==> config.mk <==
export PLATFORM = ihp-sg13g2
export DESIGN_NAME = mult_feeder
export DESIGN_NICKNAME = d
export VERILOG_FILES = /design/src/rtl/mult_pkg.sv /design/src/rtl/mult_op_fifo.sv /design/src/rtl/mult_feeder.sv
export SDC_FILE = /design/constraint.sdc
export NUM_CORES = 1
export LEC_CHECK = 0
export BUFFER_PORTS_ARGS = -buffer_cell sg13g2_buf_4
export CORE_MARGIN = 24
export CORE_UTILIZATION = 41
export CTS_BUF_LIST = sg13g2_buf_8
export CTS_CLUSTER_DIAMETER = 50
export CTS_CLUSTER_SIZE = 7
export DETAILED_ROUTE_END_ITERATION = 12
export SLEW_MARGIN = 20
export SYNTH_ARGS = -nofsm -noshare
export SYNTH_HDL_FRONTEND = slang
export SYNTH_SLANG_ARGS = --single-unit
==> constraint.sdc <==
create_clock -name Clk -period 1.1 [get_ports Clk]
set_input_delay 0.055 -clock Clk [delete_from_list [all_inputs] [get_ports Clk]]
set_output_delay 0.055 -clock Clk [all_outputs]
set_load 0.1 [all_outputs]
==> src/rtl/mult_pkg.sv <==
// Shared types and constants for the 4x4 multiplier feeder.
// Holds the sequencer state encoding, operand/result widths and default timing values.
package mult_pkg;

    localparam int OP_W  = 4;
    localparam int RES_W = 8;

    localparam int FLUSH_CYCLES_DEF = 10;
    localparam int WAIT_TIMEOUT_DEF = 12;

    typedef enum logic [1:0] {
        FLUSH = 2'd0,
        IDLE  = 2'd1,
        ISSUE = 2'd2,
        WAIT  = 2'd3
    } state_t;

endpackage

==> src/rtl/mult_op_fifo.sv <==
// Synchronous operand-pair FIFO; DEPTH must be a power of two so pointers wrap naturally.
// Pushes while full and pops while empty are ignored.
module mult_op_fifo #(
    parameter int DEPTH = 4,
    parameter int W     = 8
) (
    input  logic                   clk,
    input  logic                   rst,
    input  logic                   push,
    input  logic                   pop,
    input  logic [W-1:0]           din,
    output logic [W-1:0]           dout,
    output logic                   full,
    output logic                   empty,
    output logic [$clog2(DEPTH):0] count
);

    localparam int AW = $clog2(DEPTH);
    localparam int CW = AW + 1;

    logic [W-1:0]  mem [DEPTH];
    logic [AW-1:0] wr_ptr;
    logic [AW-1:0] rd_ptr;
    logic          do_push;
    logic          do_pop;

    assign full    = (count == CW'(DEPTH));
    assign empty   = (count == '0);
    assign do_push = push && !full;
    assign do_pop  = pop && !empty;
    assign dout    = mem[rd_ptr];

    always_ff @(posedge clk) begin
        if (rst) begin
            wr_ptr <= '0;
            rd_ptr <= '0;
            count  <= '0;
        end else begin
            if (do_push) wr_ptr <= wr_ptr + AW'(1);
            if (do_pop)  rd_ptr <= rd_ptr + AW'(1);
            case ({do_push, do_pop})
                2'b10:   count <= count + CW'(1);
                2'b01:   count <= count - CW'(1);
                default: count <= count;
            endcase
        end
    end

    // Storage has no reset; validity is tracked entirely by count.
    always_ff @(posedge clk) begin
        if (do_push) mem[wr_ptr] <= din;
    end

endmodule

==> src/rtl/mult_feeder.sv <==
// Operand sequencer and result buffer in front of the reset-less 4x4 shift-add multiplier.
// Queues pairs, issues one St pulse per pair, holds operands, and captures the one-cycle Result.
module mult_feeder
    import mult_pkg::*;
#(
    parameter int DEPTH        = 4,
    parameter int FLUSH_CYCLES = FLUSH_CYCLES_DEF,
    parameter int WAIT_TIMEOUT = WAIT_TIMEOUT_DEF
) (
    input  logic             Clk,
    input  logic             Rst,
    input  logic             InValid,
    output logic             InReady,
    input  logic [OP_W-1:0]  InA,
    input  logic [OP_W-1:0]  InB,
    output logic             St,
    output logic [OP_W-1:0]  Multiplier,
    output logic [OP_W-1:0]  Multiplicand,
    input  logic             Done,
    input  logic [RES_W-1:0] Result,
    output logic             OutValid,
    input  logic             OutReady,
    output logic [RES_W-1:0] OutResult,
    output logic             Busy,
    output logic             Err,
    output state_t           DbgState
);

    // Handshakes: a transfer happens on a rising edge where valid and ready are both 1;
    // valid never depends on ready, and a raised valid holds its data until the transfer.

    localparam int CW  = $clog2(DEPTH) + 1;
    localparam int FCW = $clog2(FLUSH_CYCLES + 1);
    localparam int WCW = $clog2(WAIT_TIMEOUT + 1);

    state_t              state;
    state_t              state_nxt;
    logic [FCW-1:0]      flush_cnt;
    logic [WCW-1:0]      wait_cnt;
    logic                flush_done;
    logic                wait_expired;
    logic                slot_free;
    logic                load_ops;
    logic                capture;
    logic                timeout;

    logic                fifo_push;
    logic                fifo_pop;
    logic                fifo_full;
    logic                fifo_empty;
    logic [CW-1:0]       fifo_count;
    logic [2*OP_W-1:0]   fifo_head;

    assign InReady   = !fifo_full && (state != FLUSH);
    assign fifo_push = InValid && InReady;
    assign fifo_pop  = (state == ISSUE) && !fifo_empty;

    assign flush_done   = (flush_cnt == FCW'(FLUSH_CYCLES - 1));
    assign wait_expired = (wait_cnt == WCW'(WAIT_TIMEOUT - 1));
    // The slot may be reused in the same cycle its product is being taken.
    assign slot_free    = !OutValid || OutReady;

    assign Busy     = (state != IDLE);
    assign DbgState = state;

    mult_op_fifo #(
        .DEPTH (DEPTH),
        .W     (2 * OP_W)
    ) u_fifo (
        .clk   (Clk),
        .rst   (Rst),
        .push  (fifo_push),
        .pop   (fifo_pop),
        .din   ({InA, InB}),
        .dout  (fifo_head),
        .full  (fifo_full),
        .empty (fifo_empty),
        .count (fifo_count)
    );

    always_comb begin
        state_nxt = state;
        load_ops  = 1'b0;
        capture   = 1'b0;
        timeout   = 1'b0;
        case (state)
            FLUSH: begin
                if (flush_done) state_nxt = IDLE;
            end
            IDLE: begin
                if ((fifo_count != '0) && slot_free) begin
                    state_nxt = ISSUE;
                    load_ops  = 1'b1;
                end
            end
            ISSUE: begin
                state_nxt = WAIT;
            end
            WAIT: begin
                if (Done) begin
                    capture   = 1'b1;
                    state_nxt = IDLE;
                end else if (wait_expired) begin
                    timeout   = 1'b1;
                    state_nxt = IDLE;
                end
            end
            default: state_nxt = FLUSH;
        endcase
    end

    always_ff @(posedge Clk) begin
        if (Rst) begin
            state        <= FLUSH;
            flush_cnt    <= '0;
            wait_cnt     <= '0;
            St           <= 1'b0;
            Multiplier   <= '0;
            Multiplicand <= '0;
            OutValid     <= 1'b0;
            OutResult    <= '0;
            Err          <= 1'b0;
        end else begin
            state <= state_nxt;
            St    <= load_ops;

            if ((state == FLUSH) && !flush_done) flush_cnt <= flush_cnt + FCW'(1);

            if (state == ISSUE) begin
                wait_cnt <= '0;
            end else if ((state == WAIT) && !wait_expired) begin
                wait_cnt <= wait_cnt + WCW'(1);
            end

            // Operands stay frozen until the next issue: the multiplier re-reads them mid-operation.
            if (load_ops) begin
                Multiplier   <= fifo_head[2*OP_W-1:OP_W];
                Multiplicand <= fifo_head[OP_W-1:0];
            end

            if (capture) begin
                OutResult <= Result;
                OutValid  <= 1'b1;
            end else if (OutValid && OutReady) begin
                OutValid <= 1'b0;
            end

            if (timeout) Err <= 1'b1;
        end
    end

endmodule

Word level (Yosys, flattened, before mapping) --
Memories as Yosys holds them, arrays and structs flattened. A register that Yosys moved wholly into a read port is not among the register bits. Index checks and enable logic that the tools add are counted.
Word-level totals: flip-flop bits (word level) 28, RAM bits 32, input port bits 21, output and inout bits 23, word-level logic and storage cells 69, memories 1
Operators by class: add/sub/neg operators 6, eq/ne operators 12, muxes and demuxes 17, reductions and logical operators 23
Memory list:
- u_fifo.mem | words 4, bits a word 8, read ports 1, clocked after Yosys merged registers in 1, write ports 1, RTL line mult_op_fifo.sv:21 | logic [W-1:0] mem [DEPTH];
Operators with widths (number):
- two-way mux 1 bit | 11
- logical AND 1 bit | 9
- adder 4 x 1 -> 4 bit (second input constant) | 2
- == test 4 bit (second input constant) | 2
- two-way mux 2 bit | 4
- case mux 2 bit (4 select lines) | 1
- == test 2 bit (second input constant) | 3
- case mux 3 bit (2 select lines) | 1
- nonzero test 2 bit | 3
- logical NOT 1 bit | 5
- adder 2 x 1 -> 2 bit (second input constant) | 2
- == test 2 x 1 -> 1 bit (second input constant) | 2
- != test 2 bit (second input constant) | 2
- adder 3 x 1 -> 3 bit (second input constant) | 1
- == test 3 bit (second input constant) | 1
- logical NOT 3 bit | 1
- != test 3 bit (second input constant) | 1
- AND reduction 3 bit | 1
- nonzero test 3 bit | 1
- subtractor 3 x 1 -> 3 bit (second input constant) | 1
- logical NOT 2 bit | 1
- != test 2 x 1 -> 1 bit (second input constant) | 1
- OR reduction 2 bit | 1
- logical OR 1 bit | 1

Logic depth before layout (Yosys ltp) --
depth after elaboration 7, mapped depth 6

Modules after synthesis --
A second synthesis with hierarchy kept.
Unflattened totals: cell total of the unflattened synthesis 265, area, all modules 5893.2 um^2
By module, submodules not included:
- mult_op_fifo | times used 1, cells each 130, area an instance 3449.2 um^2, seq. area each 2008.5 um^2
- mult_feeder | times used 1, cells each 135, area an instance 2444.0 um^2, seq. area each 1420.7 um^2

Least setup slack after synthesis --
OpenSTA, ideal clock, no wires.
kind reg2out, from register state[1], in the netlist DbgState[1], to output port InReady, arrival 1404 ps, required time 1045 ps, slack -359 ps, stages on the path, launching flop included 4, path through dfrbpq_1 > buf_2 > nor2_1 > a21oi_1
On the way: cells in the longest elaborated chain, start to end 2
Ends and longest elaborated chain:
- from (decl) | RTL line mult_feeder.sv:36 | state_t state;
- from (signal assigned) | RTL line mult_feeder.sv:124 | state <= state_nxt;
- nonzero test 2 bit | RTL line mult_feeder.sv:54 | assign InReady = !fifo_full && (state != FLUSH);
- logical AND 1 bit | RTL line mult_feeder.sv:54
- to (decl) | RTL line mult_feeder.sv:13 | output logic InReady,
No other way between the ends.

Worst setup path in the final report --
from register state[0], in the netlist DbgState[0], to memory u_fifo.mem[2][0]
On the way: cells in the longest elaborated chain, start to end 6
Ends and longest elaborated chain:
- nonzero test 2 bit | RTL line mult_feeder.sv:54
- logical AND 1 bit | RTL line mult_feeder.sv:54
- logical AND 1 bit | RTL line mult_feeder.sv:55 | assign fifo_push = InValid && InReady;
- logical AND 1 bit | RTL line mult_op_fifo.sv:29 | assign do_push = push && !full;
- two-way mux 1 bit | RTL line mult_op_fifo.sv:51 | if (do_push) mem[wr_ptr] <= din;
- two-way mux 1 bit (not written as such) | RTL line mult_op_fifo.sv:51
- to (decl) | RTL line mult_op_fifo.sv:21
No other way between the ends.

==> metrics.md <==
| Metric | Value |
|---|---|
| Area of placed instances | 6820 sq um |
| Crit end category | flip-flop |
| Kind of critical path | flip-flop to flip-flop |
| Worst slew margin | 92.1% |
| Critical-path cell list | o21ai_1 > a21oi_2 > nand3_1 > buf_2 > mux2_1 |
| Area share of the largest cell type after synthesis | 58.4% |
| Crit path buffers/inverters | 1 |
| Vias per cell | 5.25 |
| Core Rows | 30 |
| Share of the cycle needed by the critical path after routing | 91.8% |
| PD cells | 762 nW/um^2 |
| Skew final | 0.00381 ns |
| Final setup violating endpoints | 0 |
| Most common cell after layout, fill and taps aside | tiehi |
| GR Util All Layers | 5.05% |
| Vias in the first global route | 2399 |
| Cell area after synthesis | 5700 sq um |
| Metal3 WL | 4070 um |
| Failing checks | fanout limit |
| DRT Pass-1 Iters | 4 |
| IO buf count | 43 |
| Share of cells above drive strength 1 | 18.9% |
| Worst-Margin Slew | 0.198 ns |
| Largest net degree at the start of global routing | 17 |
| Largest stage delay on the critical path | 0.21 ns |
| Critical Path Start Type | flip-flop |
| Core Area | 13300 sq um |
| Area contributors post-synth | dfrbpq_1 58%, mux2_1 10%, mux4_1 5.3% |
| Final instance area | 7460 sq um |
| R2R Path End | u_fifo.mem[2][0]$_DFFE_PP_ |
| Die ar. | 27500 sq um |
| Outcome | complete, but fails checks |
| R2r startpoint | DbgState[0]$_SDFFE_PP0P_ |
| Cts bufs inserted | 17 |
| Die Height | 166 um |
| Primary FF master, synth | dfrbpq_1 |
| CTS clk-pin slew, worst paths | 0.03 ns |
| CTS root buffer | buf_8 |
| Detailed placement HPWL | 7290 um |
| N_taps | 0 |
| Initial Utilization | 42.8% |
| Class of the worst hold path | input port to flip-flop |
| Gr ovfl total | 0 |
| Drt total wl | 9890 um |
| H-Tree Depth | 4 |
| Max_cap viols | 0 |
| Metal4 routed WL | 49 um |
| Yosys warns | 1 |
| Reg2Reg Depth | 5 |
| Clock Latency Late Sink | 0.22 ns |
| Area grow syn2layout | 30.7% |
| ANT nets after route | 0 |
| Iteration-0 DRC Markers | 118 |
| Die width | 166 um |
| Top cell type by total area after synthesis | dfrbpq_1 |
| Clock Sinks | 68 |
| Total Power | 5.68 mW |
| Critical path fanouts, max | 8 |
| Reg2Reg Setup Slack | 0.09 ns |
| CTS tree | built |
| Family with the most delay on the worst path | compound AO/OA/AOI/OAI gates |
| ANT cells | 0 |
| LEAKAGE | 415 nW |
| Residual DRC | 0 |
| Critical path depth in cells | 5 |
| Drt wl/cell | 23.4 um |
| Min Tclk post-route | 1.01 ns |
| First-pass GRT wire length | 15800 um |
| Final GP Congestion | 0.474 |
| End of the critical path | u_fifo.mem[2][0]$_DFFE_PP_ |
| I/O pins | 44 |
| Antenna violations before repair | 0 |
| Peak Freq | 990 MHz |
| Cells after Synth | 269 |
| Worst EP required | 1.21 ns |
| Syn Area/Cell | 21.2 sq um |
| Vias | 2219 |
| Seq/Total Area, Yosys | 58.4% |
| Final Max Slew Viols | 0 |
| Worst path arrival time | 1.12 ns |
| Nets@finish | 434 |
| Synth unique cells | 32 |
| Slowest stage cell on the critical path | dfrbpq_2 |
| Final hold viol count | 0 |
| FF+latch count, synth | 68 |
| Highest-count cells in the layout ignoring fill and taps | 68 x tiehi, 64 x dfrbpq_1, 44 x buf_4 |
| Setup crit start | DbgState[0]$_SDFFE_PP0P_ |
| Maximum clock path buffer count | 2 |
| RSZ-0062 raised after global routing | no |
| Metal2 WL | 5770 um |
| Max-fanout violation count | 1 |
| Peak supply drop | 11.8 mV |
-- tightest hold or removal path: cells and delay by family --
kind	cells	cell delay [ns]
AO/OA/AOI/OAI	1	0.06
buffers and inverters	1	0.06
AND/OR/NAND/NOR	1	0.03
-- worst min path at each step --
| stage | start | endpoint | slack, ns | cells after the start |
|---|---|---|---|---|
| 6_report | Result[2] | OutResult[2]$_SDFFE_PP0P_ | 0.01 | 3 |
| 5_1_grt | Result[2] | OutResult[2]$_SDFFE_PP0P_ | 0.003 | 3 |
| 4_1_cts | Result[2] | OutResult[2]$_SDFFE_PP0P_ | 0.002 | 3 |
| 3_5_place_dp | Rst | u_fifo.count[0]$_SDFFE_PP0P_ | 0.21 | 2 |
| 3_3_place_gp | Rst | u_fifo.count[0]$_SDFFE_PP0P_ | 0.22 | 2 |
| 2_1_floorplan | Result[0] | OutResult[0]$_SDFFE_PP0P_ | 0.16 | 2 |
-- layer usage --
layer,vias up,global-route usage (%),part of all wire [%]
Metal1,1235,-,-
Metal2,964,12.9,58
Metal3,20,7.82,41
Metal4,0,0,0.50
Metal5,-,0,0
-- logic make-up after synthesis --
logic type | synth area share, %
xor+xnor | 1.27
mux | 15.8
flops | 58.4
compound gates | 6.71
buf+inv | 3.82
simple gates | 13.8
other cells | 0.127
-- report_power, final --
group | internal (mW) | switching, mW | total [mW]
clock | 1.16 | 0.720 | 1.88
combinational | 0.163 | 0.0886 | 0.252
sequential | 3.51 | 0.0429 | 3.55
total | 4.83 | 0.851 | 5.68
-- cell usage after synthesis, types with 3 or more instances --
library cell  instances
mux4_1                8
o21ai_1               5
nand4_1               4
and2_1                5
nand2_1              37
buf_4                 4
nor2_1               17
dfrbpq_1             68
a21oi_1              27
nand2b_1              3
buf_1                 7
inv_1                 3
nand3_1              10
xor2_1                3
buf_2                 5
nor3_1                3
nor2b_1               5
a21o_1                3
mux2_1               33
-- final cells by class --
type,count,area [sq um]
multi-input combinational,179,2150
fill,702,5880
timing repair buffer,76,989
clock buffer,17,401
tie,68,494
clock inverter,12,65.3
sequential,68,3340
inverter,3,16.3
-- flip-flops by register name, indices dropped and copies added (netlist names) --
register,count
u_fifo.mem,32
OutValid,1
St,1
u_fifo.wr_ptr,2
u_fifo.count,3
DbgState,2
OutResult,8
wait_cnt,4
flush_cnt,4
Err,1
Multiplicand,4
u_fifo.rd_ptr,2
Multiplier,4
-- metrics by stage --
| stage | setup WS (ns) | instances | utilization (%) | hold slack, ns | setup TNS, ns |
|---|---|---|---|---|---|
| detailed placement | 0.0204 | 381 | 51.1 | 0.215 | 0 |
| global route | 0.00951 | 423 | 55.9 | 0.00253 | 0 |
| floorplan | -0.0162 | 336 | - | 0.161 | -0.447 |
| CTS | 0.00736 | 416 | 55.4 | 0.00244 | 0 |
| finish | 0.0902 | 423 | 55.9 | 0.0146 | 0 |
| global placement | 0.0761 | 381 | 51.1 | 0.216 | 0 |
-- what timing repair did --
action,CTS,global route
setup buffers,0,7
hold buffers,6,0
endpoints found under the setup margin,0,50
endpoints found under the hold margin,9,0
resized for setup,0,8
Power figures use the tool's default switching activity.
